[config.mk]
export PLATFORM = ihp-sg13g2
export DESIGN_NAME = mem_io_sequencer
export DESIGN_NICKNAME = d
export VERILOG_FILES = /design/src/rtl/mem_io_sequencer.sv
export SDC_FILE = /design/constraint.sdc
export NUM_CORES = 1
export LEC_CHECK = 0
export BUFFER_PORTS_ARGS = -buffer_cell sg13g2_buf_2
export CAP_MARGIN = 20
export CORE_MARGIN = 20
export CORE_UTILIZATION = 51
export CTS_BUF_LIST = sg13g2_buf_4 sg13g2_buf_8
export DETAILED_ROUTE_END_ITERATION = 12
export GPL_TIMING_DRIVEN = 0
export MAX_ROUTING_LAYER = Metal4
export PLACE_DENSITY = 0.9
export SYNTH_ARGS = -nofsm -noshare
export SYNTH_HDL_FRONTEND = slang
export SYNTH_SLANG_ARGS = --single-unit
export TNS_END_PERCENT = 50
[constraint.sdc]
create_clock -name clk -period 1.9 [get_ports clk]
set_clock_uncertainty 0.2 [all_clocks]
set_input_delay 0.38 -clock clk [delete_from_list [all_inputs] [get_ports clk]]
set_output_delay 0.38 -clock clk [all_outputs]
set_load 0.01 [all_outputs]
[src/rtl/mem_io_sequencer.sv]
// Load/store sequencer: decodes a core data request into a single-cycle
// BRAM access or a handshaked peripheral access with timeout, freezing the
// core until a one-cycle completion pulse is produced.
module mem_io_sequencer #(
  parameter int unsigned IO_TIMEOUT = 15
) (
  input  logic        clk,
  input  logic        rst_n,
  input  logic        req_valid,
  input  logic        req_we,
  input  logic [31:0] req_addr,
  input  logic [31:0] req_wdata,
  output logic        stall,
  output logic        rsp_valid,
  output logic [31:0] rsp_rdata,
  output logic        rsp_err,
  output logic        mem_en,
  output logic        mem_we,
  output logic [13:0] mem_addr,
  output logic [31:0] mem_wdata,
  input  logic [31:0] mem_rdata,
  output logic        io_req,
  output logic        io_we,
  output logic [9:0]  io_addr,
  output logic [31:0] io_wdata,
  input  logic        io_ack,
  input  logic [31:0] io_rdata
);

  localparam int unsigned CW = $clog2(IO_TIMEOUT) + 1;

  typedef enum logic [1:0] {S_IDLE, S_MEM, S_IO, S_RESP} state_t;

  state_t        state, state_nx;
  logic [13:0]   word_q;
  logic [31:0]   wdata_q;
  logic [31:0]   rdata_q;
  logic          we_q;
  logic          err_q;
  logic          from_mem_q;
  logic [CW-1:0] cnt_q;

  logic is_io, misaligned, timeout;

  assign is_io      = (req_addr[31:10] == 22'h3FFFFF);
  assign misaligned = (req_addr[1:0] != 2'b00);
  assign timeout    = (cnt_q == CW'(IO_TIMEOUT - 1));

  // Only the word address is latched: misaligned requests never reach
  // MEM or IO, so the IO byte address always has zero low bits.
  assign mem_addr  = word_q;
  assign mem_wdata = wdata_q;
  assign io_addr   = {word_q[7:0], 2'b00};
  assign io_wdata  = wdata_q;

  // State register
  always_ff @(posedge clk or negedge rst_n) begin
    if (!rst_n) state <= S_IDLE;
    else        state <= state_nx;
  end

  // Next-state decode
  always_comb begin
    state_nx = state;
    case (state)
      S_IDLE: begin
        if (req_valid) begin
          if (misaligned) state_nx = S_RESP;
          else if (is_io) state_nx = S_IO;
          else            state_nx = S_MEM;
        end
      end
      S_MEM:  state_nx = S_RESP;
      S_IO:   if (io_ack || timeout) state_nx = S_RESP;
      S_RESP: state_nx = S_IDLE;
      default: state_nx = S_IDLE;
    endcase
  end

  // Request latches, IO wait counter and response capture
  always_ff @(posedge clk or negedge rst_n) begin
    if (!rst_n) begin
      word_q     <= '0;
      wdata_q    <= '0;
      rdata_q    <= '0;
      we_q       <= 1'b0;
      err_q      <= 1'b0;
      from_mem_q <= 1'b0;
      cnt_q      <= '0;
    end else begin
      case (state)
        S_IDLE: begin
          if (req_valid) begin
            word_q     <= req_addr[15:2];
            wdata_q    <= req_wdata;
            we_q       <= req_we;
            rdata_q    <= '0;
            cnt_q      <= '0;
            err_q      <= misaligned;
            from_mem_q <= !misaligned && !is_io;
          end
        end
        S_IO: begin
          cnt_q <= cnt_q + 1'b1;
          if (io_ack) begin
            rdata_q <= we_q ? '0 : io_rdata;
            err_q   <= 1'b0;
          end else if (timeout) begin
            rdata_q <= '0;
            err_q   <= 1'b1;
          end
        end
        default: ;
      endcase
    end
  end

  // Output decode; stall is held low while reset is asserted
  always_comb begin
    stall     = 1'b0;
    rsp_valid = 1'b0;
    rsp_rdata = '0;
    rsp_err   = 1'b0;
    mem_en    = 1'b0;
    mem_we    = 1'b0;
    io_req    = 1'b0;
    io_we     = 1'b0;
    case (state)
      S_IDLE: stall = rst_n && req_valid;
      S_MEM: begin
        stall  = rst_n;
        mem_en = 1'b1;
        mem_we = we_q;
      end
      S_IO: begin
        stall  = rst_n;
        io_req = 1'b1;
        io_we  = we_q;
      end
      S_RESP: begin
        rsp_valid = 1'b1;
        rsp_err   = err_q;
        rsp_rdata = from_mem_q ? (we_q ? '0 : mem_rdata) : rdata_q;
      end
      default: ;
    endcase
  end

endmodule

==> key figures, run 1 <==
Outcome
  • Outcome: finished, violations left
  • Failing checks: max-fanout violations

Critical path
  • Crit end category: output port
  • WS Path Type: register to output port
  • Worst EP required: 1320 ps
  • Startpoint types: register
  • CP peak stage delay: 250 ps
  • Worst path arrival time: approximately 1300 ps
  • Worst Setup SP: we_q
  • Crit-path cells: nor2_2 > buf_1 > buf_4 > a22oi_1 > nor2_1 > buf_2
  • Slowest cell on crit path: dfrbpq_1
  • Worst R2R Start: state[0]
  • Worst-path fanout max: 8

GRT
  • Initial antenna violation count: 0
  • Largest net degree at the start of global routing: 17
  • First-pass GRT wire length: about 32000 um
  • GRT Total Usage: 15.2%
  • Total congestion overflow: 0
  • Number of global-route vias before repair: 4293

Timing
  • Max Transition Viols Final: 0
  • TNS Setup: 0 ps
  • Fmax: 0.547 GHz
  • Worst slew margin: 88.1%
  • Slew @ Worst Pin: 299 ps
  • Final period utilization: 96.3%
  • Final min period: 1830 ps
  • Endpoints failing setup: 0
  • Final hold vios: 0
  • Max-fanout violation count: 1
  • Hold slack: 39.9 ps

Logic synthesis
  • Top FF cell, synth: dfrbpq_1
  • Cells after synthesis: 394
  • Post-synthesis cell type count: 27
  • Synth top area cells: dfrbpq_1, mux2_1, a21o_1, buf_1, a22oi_1
  • Syn_area_per_cell: 19.4 um^2
  • Synth cell count leaders: dfrbpq_1, buf_1, mux2_1
  • Synth top area share: between 50% and 60%
  • Synthesized area: 7640 um^2
  • Number of synthesized register bits: 88
  • Synth warn: 1
  • Seq/Total Area, Yosys: 56.4%
  • Most common cell in the netlist: dfrbpq_1
  • Post-synth top area cell: dfrbpq_1

Routing
  • WL final: 22100 um
  • DRC viols: 0
  • Vias per cell: 5.59
  • First-pass detailed-route iteration total: 4
  • Vias: 4028
  • DR WL/cell: 30.6 um
  • Initial DRC count: 207
  • Final antenna-violating net count: 0

Clock tree
  • TritonCTS Sinks: about 90
  • Skew-Pair Late Insertion Delay: approximately 330 ps
  • CTS clk-pin slew, worst paths: 40 ps
  • CTS root buf: buf_4
  • CTS tree: done
  • Hold buffer count at CTS: 0
  • Clock Path Buffers: 2
  • H-tree levels: 4
  • CTS Buf Count: 17

Placement
  • Placed Instance Area: between 10000 and 15000 um^2
  • # port buffers: 257
  • Detailed placement HPWL: 18400 um
  • Placer Congestion: around 0.80

Floorplan
  • Core area: roughly 14000 um^2
  • Die Y: 162 um
  • Chip width: between 150 and 200 um
  • TAP cells: 0
  • Num ports: 260
  • Num rows: 31
  • Die footprint: 26400 um^2
  • Initial core utilization: 53.5%

Finish
  • Fin util: 75.7%
  • Final instance area: 10800 um^2
  • Diodes inserted: 0
  • Fraction of layout cells with a size suffix above 1: 42.9%
  • Area Overhead vs Synth: 41.5%
  • Layout Nets: 848

Min path
  • Hold_sp: req_wdata[7]
  • HP Class: primary input to register

Pwr
  • Leak Pwr: 307 nW
  • VDD IR max: 14600 uV
  • PwrDens: 779 nW/um^2

Run
  • Max Cap Viol: 0
report_power, final:
part,internal [mW],total [mW],switching [mW]
Combinational,1.67,3.14,1.47
Sequential,3.77,4.18,0.408
Clock,0.647,1.11,0.462
per-stage QoR:
step | setup slack, ps | std cells | power [mW]
CTS | 19.1 | 718 | 8.39
detailed placement | 124 | 688 | 7.22
finish | 71.1 | 721 | 8.43
global placement | -310 | 652 | 6.98
floorplan | 613 | 395 | 5.73
global route | -5.96 | 721 | 8.83
worst paths after layout:
| path | cells after the start | slack, ps | endpoint |
|---|---|---|---|
| worst max-delay path | 6 | 70 | rsp_rdata[23] |
| worst min-delay path | 2 | 40 | io_wdata[7] |
| worst max register to register | 9 | 260 | rdata_q[13] |
| worst min register to register | 1 | 110 | cnt_q[4] |
| max in group asynchronous | 4 | 800 | mem_addr[3] |
| min in group asynchronous | 2 | 210 | cnt_q[4] |
per-layer routing:
| metal | track usage, % | routed length (um) |
|---|---|---|
| Metal2 | 27.9 | 11600 |
| Metal3 | 17.0 | 9830 |
| Metal4 | 0.174 | 662 |
| Metal5 | - | 0 |
state kept, by name, indices dropped and copies added (netlist names):
register,count
io_wdata,32
err_q,1
cnt_q,5
state,2
rdata_q,32
we_q,1
from_mem_q,1
mem_addr,14
layout by cell type, fill, tap and decap left out, drive strengths merged:
cell type	n
buf	384
dfrbpq	88
mux2	48
and2	35
nor2	35
a21o	34
a22oi	33
inv	15
o21ai	8
nand2	7
nor3	6
a21oi	5
nand4	5
nand3	5
nand2b	3
nor4	2
and3	2
tielo	2
nor2b	1
nand3b	1
a221oi	1
or3	1
final cells by class:
| class | instances | area (um^2) |
|---|---|---|
| Sequential cell | 88 | 4310 |
| Clock inverter | 8 | 43.5 |
| Fill cell | 619 | 3470 |
| Timing Repair Buffer | 301 | 2710 |
| Clock buffer | 17 | 392 |
| Tie cell | 2 | 14.5 |
| Inverter | 7 | 45.4 |
| Multi-Input combinational cell | 232 | 2690 |
| Buffer | 66 | 604 |
cell families after synthesis:
| logic type | after synthesis | synth area share [%] |
|---|---|---|
| AOI/OAI and AO/OA | 81 | 12.1 |
| buffers and inverters | 73 | 8.33 |
| DFF | 88 | 56.4 |
| muxes | 48 | 11.4 |
| other | 1 | 0.0950 |
| and+or+nand+nor | 103 | 11.7 |
worst max-delay path: cells and delay by family, from the launching register on:
family / cells / cell delay [ps]
compound gates: 1 / 70
simple gates: 2 / 240
flops: 1 / 250
buf+inv: 3 / 370
what timing repair did:
item | in CTS | in global routing
endpoints found under the setup margin | 31 | 26
pin swaps | 2 | 1
setup buffers | 5 | 3
endpoints found under the hold margin | 0 | 0
gates resized for setup | 10 | 14
Note: power is estimated with default switching activity, not from simulation.
==> run 2, diff against run 1 <==
==> constraint.sdc (replaced) <==
create_clock -name clk -period 2.3 [get_ports clk]
set_clock_uncertainty 0.2 [all_clocks]
set_input_delay 0.46 -clock clk [delete_from_list [all_inputs] [get_ports clk]]
set_output_delay 0.46 -clock clk [all_outputs]
set_load 0.01 [all_outputs]
==> key figures, run 2 (synthesis results as in run 1) <==
Outcome
  • Outcome: finished, violations left
  • Failing checks: max-fanout violations

Floorplan
  • TAP cells: 0
  • Die Y: 162 um
  • Core area: ~14000 um^2
  • Chip width: 162 um
  • Initial core utilization: 53.5%
  • Num ports: 260
  • Die footprint: 26400 um^2
  • Num rows: 31

Min path
  • HP Class: register to register

Placement
  • Placer Congestion: 0.800
  • # port buffers: 257
  • Detailed placement HPWL: 18400 um

Critical path
  • Critical path endpoint: rsp_rdata[30]
  • Startpoint types: register
  • Worst path arrival time: 1460 ps
  • Reg2reg setup slack: 580 ps
  • Worst reg-to-reg path cell count: 9
  • CP bufs+invs: 5
  • Slowest cell on crit path: nand2_2
  • Delay-heaviest family, CP: buffers and inverters
  • Crit end category: output port
  • Worst EP required: 1640 ps
  • Worst path depth: 7
  • Worst R2R Start: state[0]
  • Reg2reg end: rdata_q[13]
  • CP peak stage delay: 200 ps
  • WS Path Type: register to output port
  • Crit-path cells: buf_8 > buf_1 > nand2_2 > buf_1 > buf_1 > nor2_1 > buf_2
  • Worst Setup SP: state[0]
  • CP dominant cell by count: buf_1
  • Worst-path fanout max: 8

Run
  • Max Cap Viol: 0

Routing
  • WL final: 21800 um
  • Vias per cell: 5.62
  • Vias: ~4000
  • Initial DRC count: 200
  • DRC viols: 0
  • Final antenna-violating net count: 0
  • Routed wl Metal3: 9800 um
  • Wl on Metal2: 11300 um
  • First-pass detailed-route iteration total: 4
  • DR WL/cell: 30.5 um
  • Metal4 WL: 608 um

Timing
  • Max-fanout violation count: 1
  • Final period utilization: 92.0%
  • Worst slew margin: 88.2%
  • Fmax: 0.473 GHz
  • Final hold vios: 0
  • Final min period: ~2100 ps
  • Slew @ Worst Pin: 296 ps
  • Hold slack: approximately 110 ps
  • Unrepaired setup endpoints after global routing: no
  • Max Transition Viols Final: 0
  • Endpoints failing setup: 0

GRT
  • Largest net degree at the start of global routing: 17
  • First-pass GRT wire length: between 30000 and 40000 um
  • Total congestion overflow: 0
  • Number of global-route vias before repair: 4268
  • GRT Total Usage: ~15%
  • Initial antenna violation count: 0

Clock tree
  • TritonCTS Sinks: 88
  • CTS clk-pin slew, worst paths: around 30 ps
  • Clock Path Buffers: 2
  • CTS Buf Count: 17
  • H-tree levels: 4
  • CTS root buf: buf_4
  • CTS tree: done
  • Post-CTS setup buffers: 0
  • Skew-Pair Late Insertion Delay: 330 ps

Finish
  • Commonest non-fill, non-tap cell in the layout: buf_2
  • Fin util: 74.8%
  • Highest-count cells in the layout ignoring fill and taps: buf_2, dfrbpq_1, buf_1
  • Area Overhead vs Synth: 39.8%
  • Multi-input gate area: roughly 2700 um^2
  • Layout Nets: 840
  • Fraction of layout cells with a size suffix above 1: 41.1%
  • Diodes inserted: 0
  • Fillers: about 630
  • FF+latch area: 4310 um^2

Pwr
  • VDD IR max: 12600 uV
  • Leak Pwr: 312 nW
  • PwrDens: 643 nW/um^2
run 2: worst min-delay path by stage:
stage	start	slack, ps	cells after the start	end
2_1_floorplan	cnt_q[4]	70	1	cnt_q[4]
3_3_place_gp	cnt_q[4]	80	1	cnt_q[4]
3_5_place_dp	cnt_q[4]	100	1	cnt_q[4]
4_1_cts	req_wdata[15]	100	2	io_wdata[15]
5_1_grt	req_wdata[22]	90	2	io_wdata[22]
6_report	rdata_q[23]	110	1	rdata_q[23]
run 2: worst reg2reg max path: stages, from the launching register on:
cell      delay, ps
dfrbpq_1        180
buf_8            80
buf_1           140
nand2b_1        120
buf_4           100
nor3_2          250
buf_8           150
buf_1           170
and2_1          130
a21o_1           90
run 2: area by class of cell:
type	count	area share (%)
flip-flops and latches	88	40.3
multi-input cells	232	25.2
repair buffers	293	24.3
plain buffers	66	5.59
clock buffers	17	3.67
clock inverters	8	0.408
inverters	7	0.374
tie cells	2	0.136
run 2: layer usage:
layer   GRT usage, %  up-vias  part of all wire [%]
Metal3          17.0       99                    45
Metal5             -        -                     0
Metal1             -     2035                     -
Metal4        0.0869        0                   2.8
Metal2          27.6     1873                    52
run 2: through the flow:
stage | cells | TNS (ps) | worst slack, ps | total power, mW | area [um^2]
floorplan | 395 | 0 | 933 | 4.73 | 7650
global placement | 652 | -70.0 | -70.0 | 5.77 | 9980
detailed placement | 688 | 0 | 391 | 5.96 | 10200
CTS | 713 | 0 | 64.1 | 6.89 | 10700
global route | 713 | 0 | 30.2 | 7.20 | 10700
finish | 713 | 0 | 184 | 6.87 | 10700
run 2: repair_timing:
item                                    CTS  global route
hold endpoints to repair                  0             0
resized for setup                         0             2
hold buffers                              0             0
endpoints found under the setup margin    0            24
run 2: report_power, final:
part	total, mW	switching, mW	internal (mW)
sequential	3.45	0.334	3.11
combinational	2.51	1.19	1.32
clock	0.916	0.381	0.534
total	6.87	1.91	4.97
==> run 3, diff against run 2 <==
--- a/config.mk
+++ b/config.mk
@@ -8,13 +8,13 @@
 export BUFFER_PORTS_ARGS = -buffer_cell sg13g2_buf_2
 export CAP_MARGIN = 20
 export CORE_MARGIN = 20
-export CORE_UTILIZATION = 51
-export CTS_BUF_LIST = sg13g2_buf_4 sg13g2_buf_8
+export CORE_UTILIZATION = 50
+export CTS_BUF_LIST = sg13g2_buf_4 sg13g2_buf_8 sg13g2_buf_16
 export DETAILED_ROUTE_END_ITERATION = 12
 export GPL_TIMING_DRIVEN = 0
 export MAX_ROUTING_LAYER = Metal4
-export PLACE_DENSITY = 0.9
+export PLACE_DENSITY = 0.88
 export SYNTH_ARGS = -nofsm -noshare
 export SYNTH_HDL_FRONTEND = slang
 export SYNTH_SLANG_ARGS = --single-unit
-export TNS_END_PERCENT = 50
+export TNS_END_PERCENT = 30
==> key figures, run 3 (synthesis results as in run 1) <==
Critical path
  • Worst path arrival time: roughly 1500 ps
  • Worst EP required: 1640 ps
  • Worst-path fanout max: 8
  • WS Path Type: primary input to output port
  • Startpoint types: primary input
  • Crit end category: output port

Timing
  • Worst slew margin: a little under 90%
  • Fmax: 0.459 GHz
  • Slew @ Worst Pin: approximately 330 ps
  • Final period utilization: 94.8%
  • Hold slack: between 20 and 25 ps
  • Unrepaired setup endpoints after global routing: no
  • Max-fanout violation count: 1
  • Endpoints failing setup: 0
  • Max Transition Viols Final: 0
  • Final hold vios: 0
  • Final min period: approximately 2200 ps

GRT
  • GRT Total Usage: ~17%
  • Largest net degree at the start of global routing: 17
  • First-pass GRT wire length: 35700 um
  • Total congestion overflow: 0
  • Number of global-route vias before repair: ~4500
  • Initial antenna violation count: 0

Clock tree
  • TritonCTS Sinks: 88
  • CTS Buf Count: 17
  • Clock Path Buffers: 2
  • CTS clk-pin slew, worst paths: 40 ps
  • CTS root buf: buf_4
  • H-tree levels: 4
  • CTS tree: done
  • Skew-Pair Late Insertion Delay: 460 ps

Routing
  • First-pass detailed-route iteration total: 5
  • Final antenna-violating net count: 0
  • DR WL/cell: 34.1 um
  • Initial DRC count: between 300 and 400
  • DRC viols: 0
  • Vias per cell: ~6.0
  • Vias: roughly 4600
  • WL final: ~26000 um

Finish
  • Diodes inserted: 0
  • Multi-input gate area: 2690 um^2
  • Fillers: 469
  • Layout Nets: 891
  • Cell Count, Final, Fillers Out: 764
  • Commonest non-fill, non-tap cell in the layout: buf_2
  • Area Overhead vs Synth: 54.7%
  • Fraction of layout cells with a size suffix above 1: between 30% and 40%
  • Highest-count cells in the layout ignoring fill and taps: buf_2, buf_1, dfrbpq_1
  • FF+latch area: 4310 um^2

Pwr
  • VDD IR max: 7800 uV
  • PwrDens: 654 nW/um^2
  • Design Power: 7.73 mW
  • Leak Pwr: 296 nW

Min path
  • HP Class: primary input to register

Floorplan
  • TAP cells: 0
  • Die footprint: 26800 um^2
  • Num ports: 260
  • Initial core utilization: 52.9%
  • Die Y: 164 um
  • Chip width: 164 um
  • Num rows: 31
  • Core area: 14500 um^2

Outcome
  • Outcome: finished, violations left
  • Failing checks: max-fanout violations

Placement
  • # port buffers: 257
  • Placed Cells: 689
  • Placer Congestion: 0.792
  • Detailed placement HPWL: between 15000 and 20000 um

Run
  • Max Cap Viol: 0
==> run 3: where the power goes <==
part           internal (mW)  switching [mW]
Clock                   1.07           0.494
Combinational           1.37            1.30
Sequential              3.11           0.381
Total                   5.56            2.17
==> run 3: worst max-delay path, cell delays in order <==
cell	delay, ps
buf_2	70
buf_1	130
buf_1	230
buf_1	200
buf_2	190
nand2_1	70
a21oi_1	70
buf_2	100
==> run 3: what timing repair did <==
item,in CTS,in global routing
setup endpoints to repair,24,25
setup buffers,0,5
resized for setup,2,4
hold buffers,39,6
pin swaps,0,2
endpoints found under the hold margin,39,6
==> run 3: metal layers <==
| metal | up-vias | track usage (%) | share of wire [%] | wire length, um |
|---|---|---|---|---|
| Metal4 | 0 | 0.342 | 5.1 | 1330 |
| Metal2 | 2222 | 32.6 | 54 | 13900 |
| Metal3 | 219 | 17.6 | 41 | 10800 |
| Metal1 | 2143 | - | - | - |
| Metal5 | - | - | 0 | 0 |
==> run 3: through the flow <==
step                      instance area (um^2)  utilization (%)  TNS [ps]  worst slack, ps
after CTS                                11700             80.8         0             18.5
after global placement                    9980             69.0     -79.6            -79.6
after detailed placement                 10200             70.9         0             49.3
final                                    11800             81.8         0              120
after floorplan                           7650                -         0              933
after global routing                     11800             81.8         0             1.39
==> run 3: area by class of cell <==
class                   count  area share (%)
flip-flops and latches     88            36.5
clock buffers              17            6.26
inverters                   7           0.338
plain buffers              66            5.05
repair buffers            344            28.6
tie cells                   2           0.123
multi-input cells         232            22.8
clock inverters             8           0.368
==> run 3: path summary, 6_finish.rpt <==
kind | startpoint | endpoint | slack [ps] | cells after the start
max in group asynchronous | rst_n | mem_addr[7] | 1130 | 5
min in group asynchronous | rst_n | rdata_q[23] | 110 | 2
hold / removal | io_rdata[17] | rdata_q[17] | 20 | 3
setup / recovery | rst_n | stall | 120 | 8
hold reg to reg | cnt_q[4] | cnt_q[4] | 110 | 1
setup reg to reg | state[0] | rdata_q[29] | 600 | 10
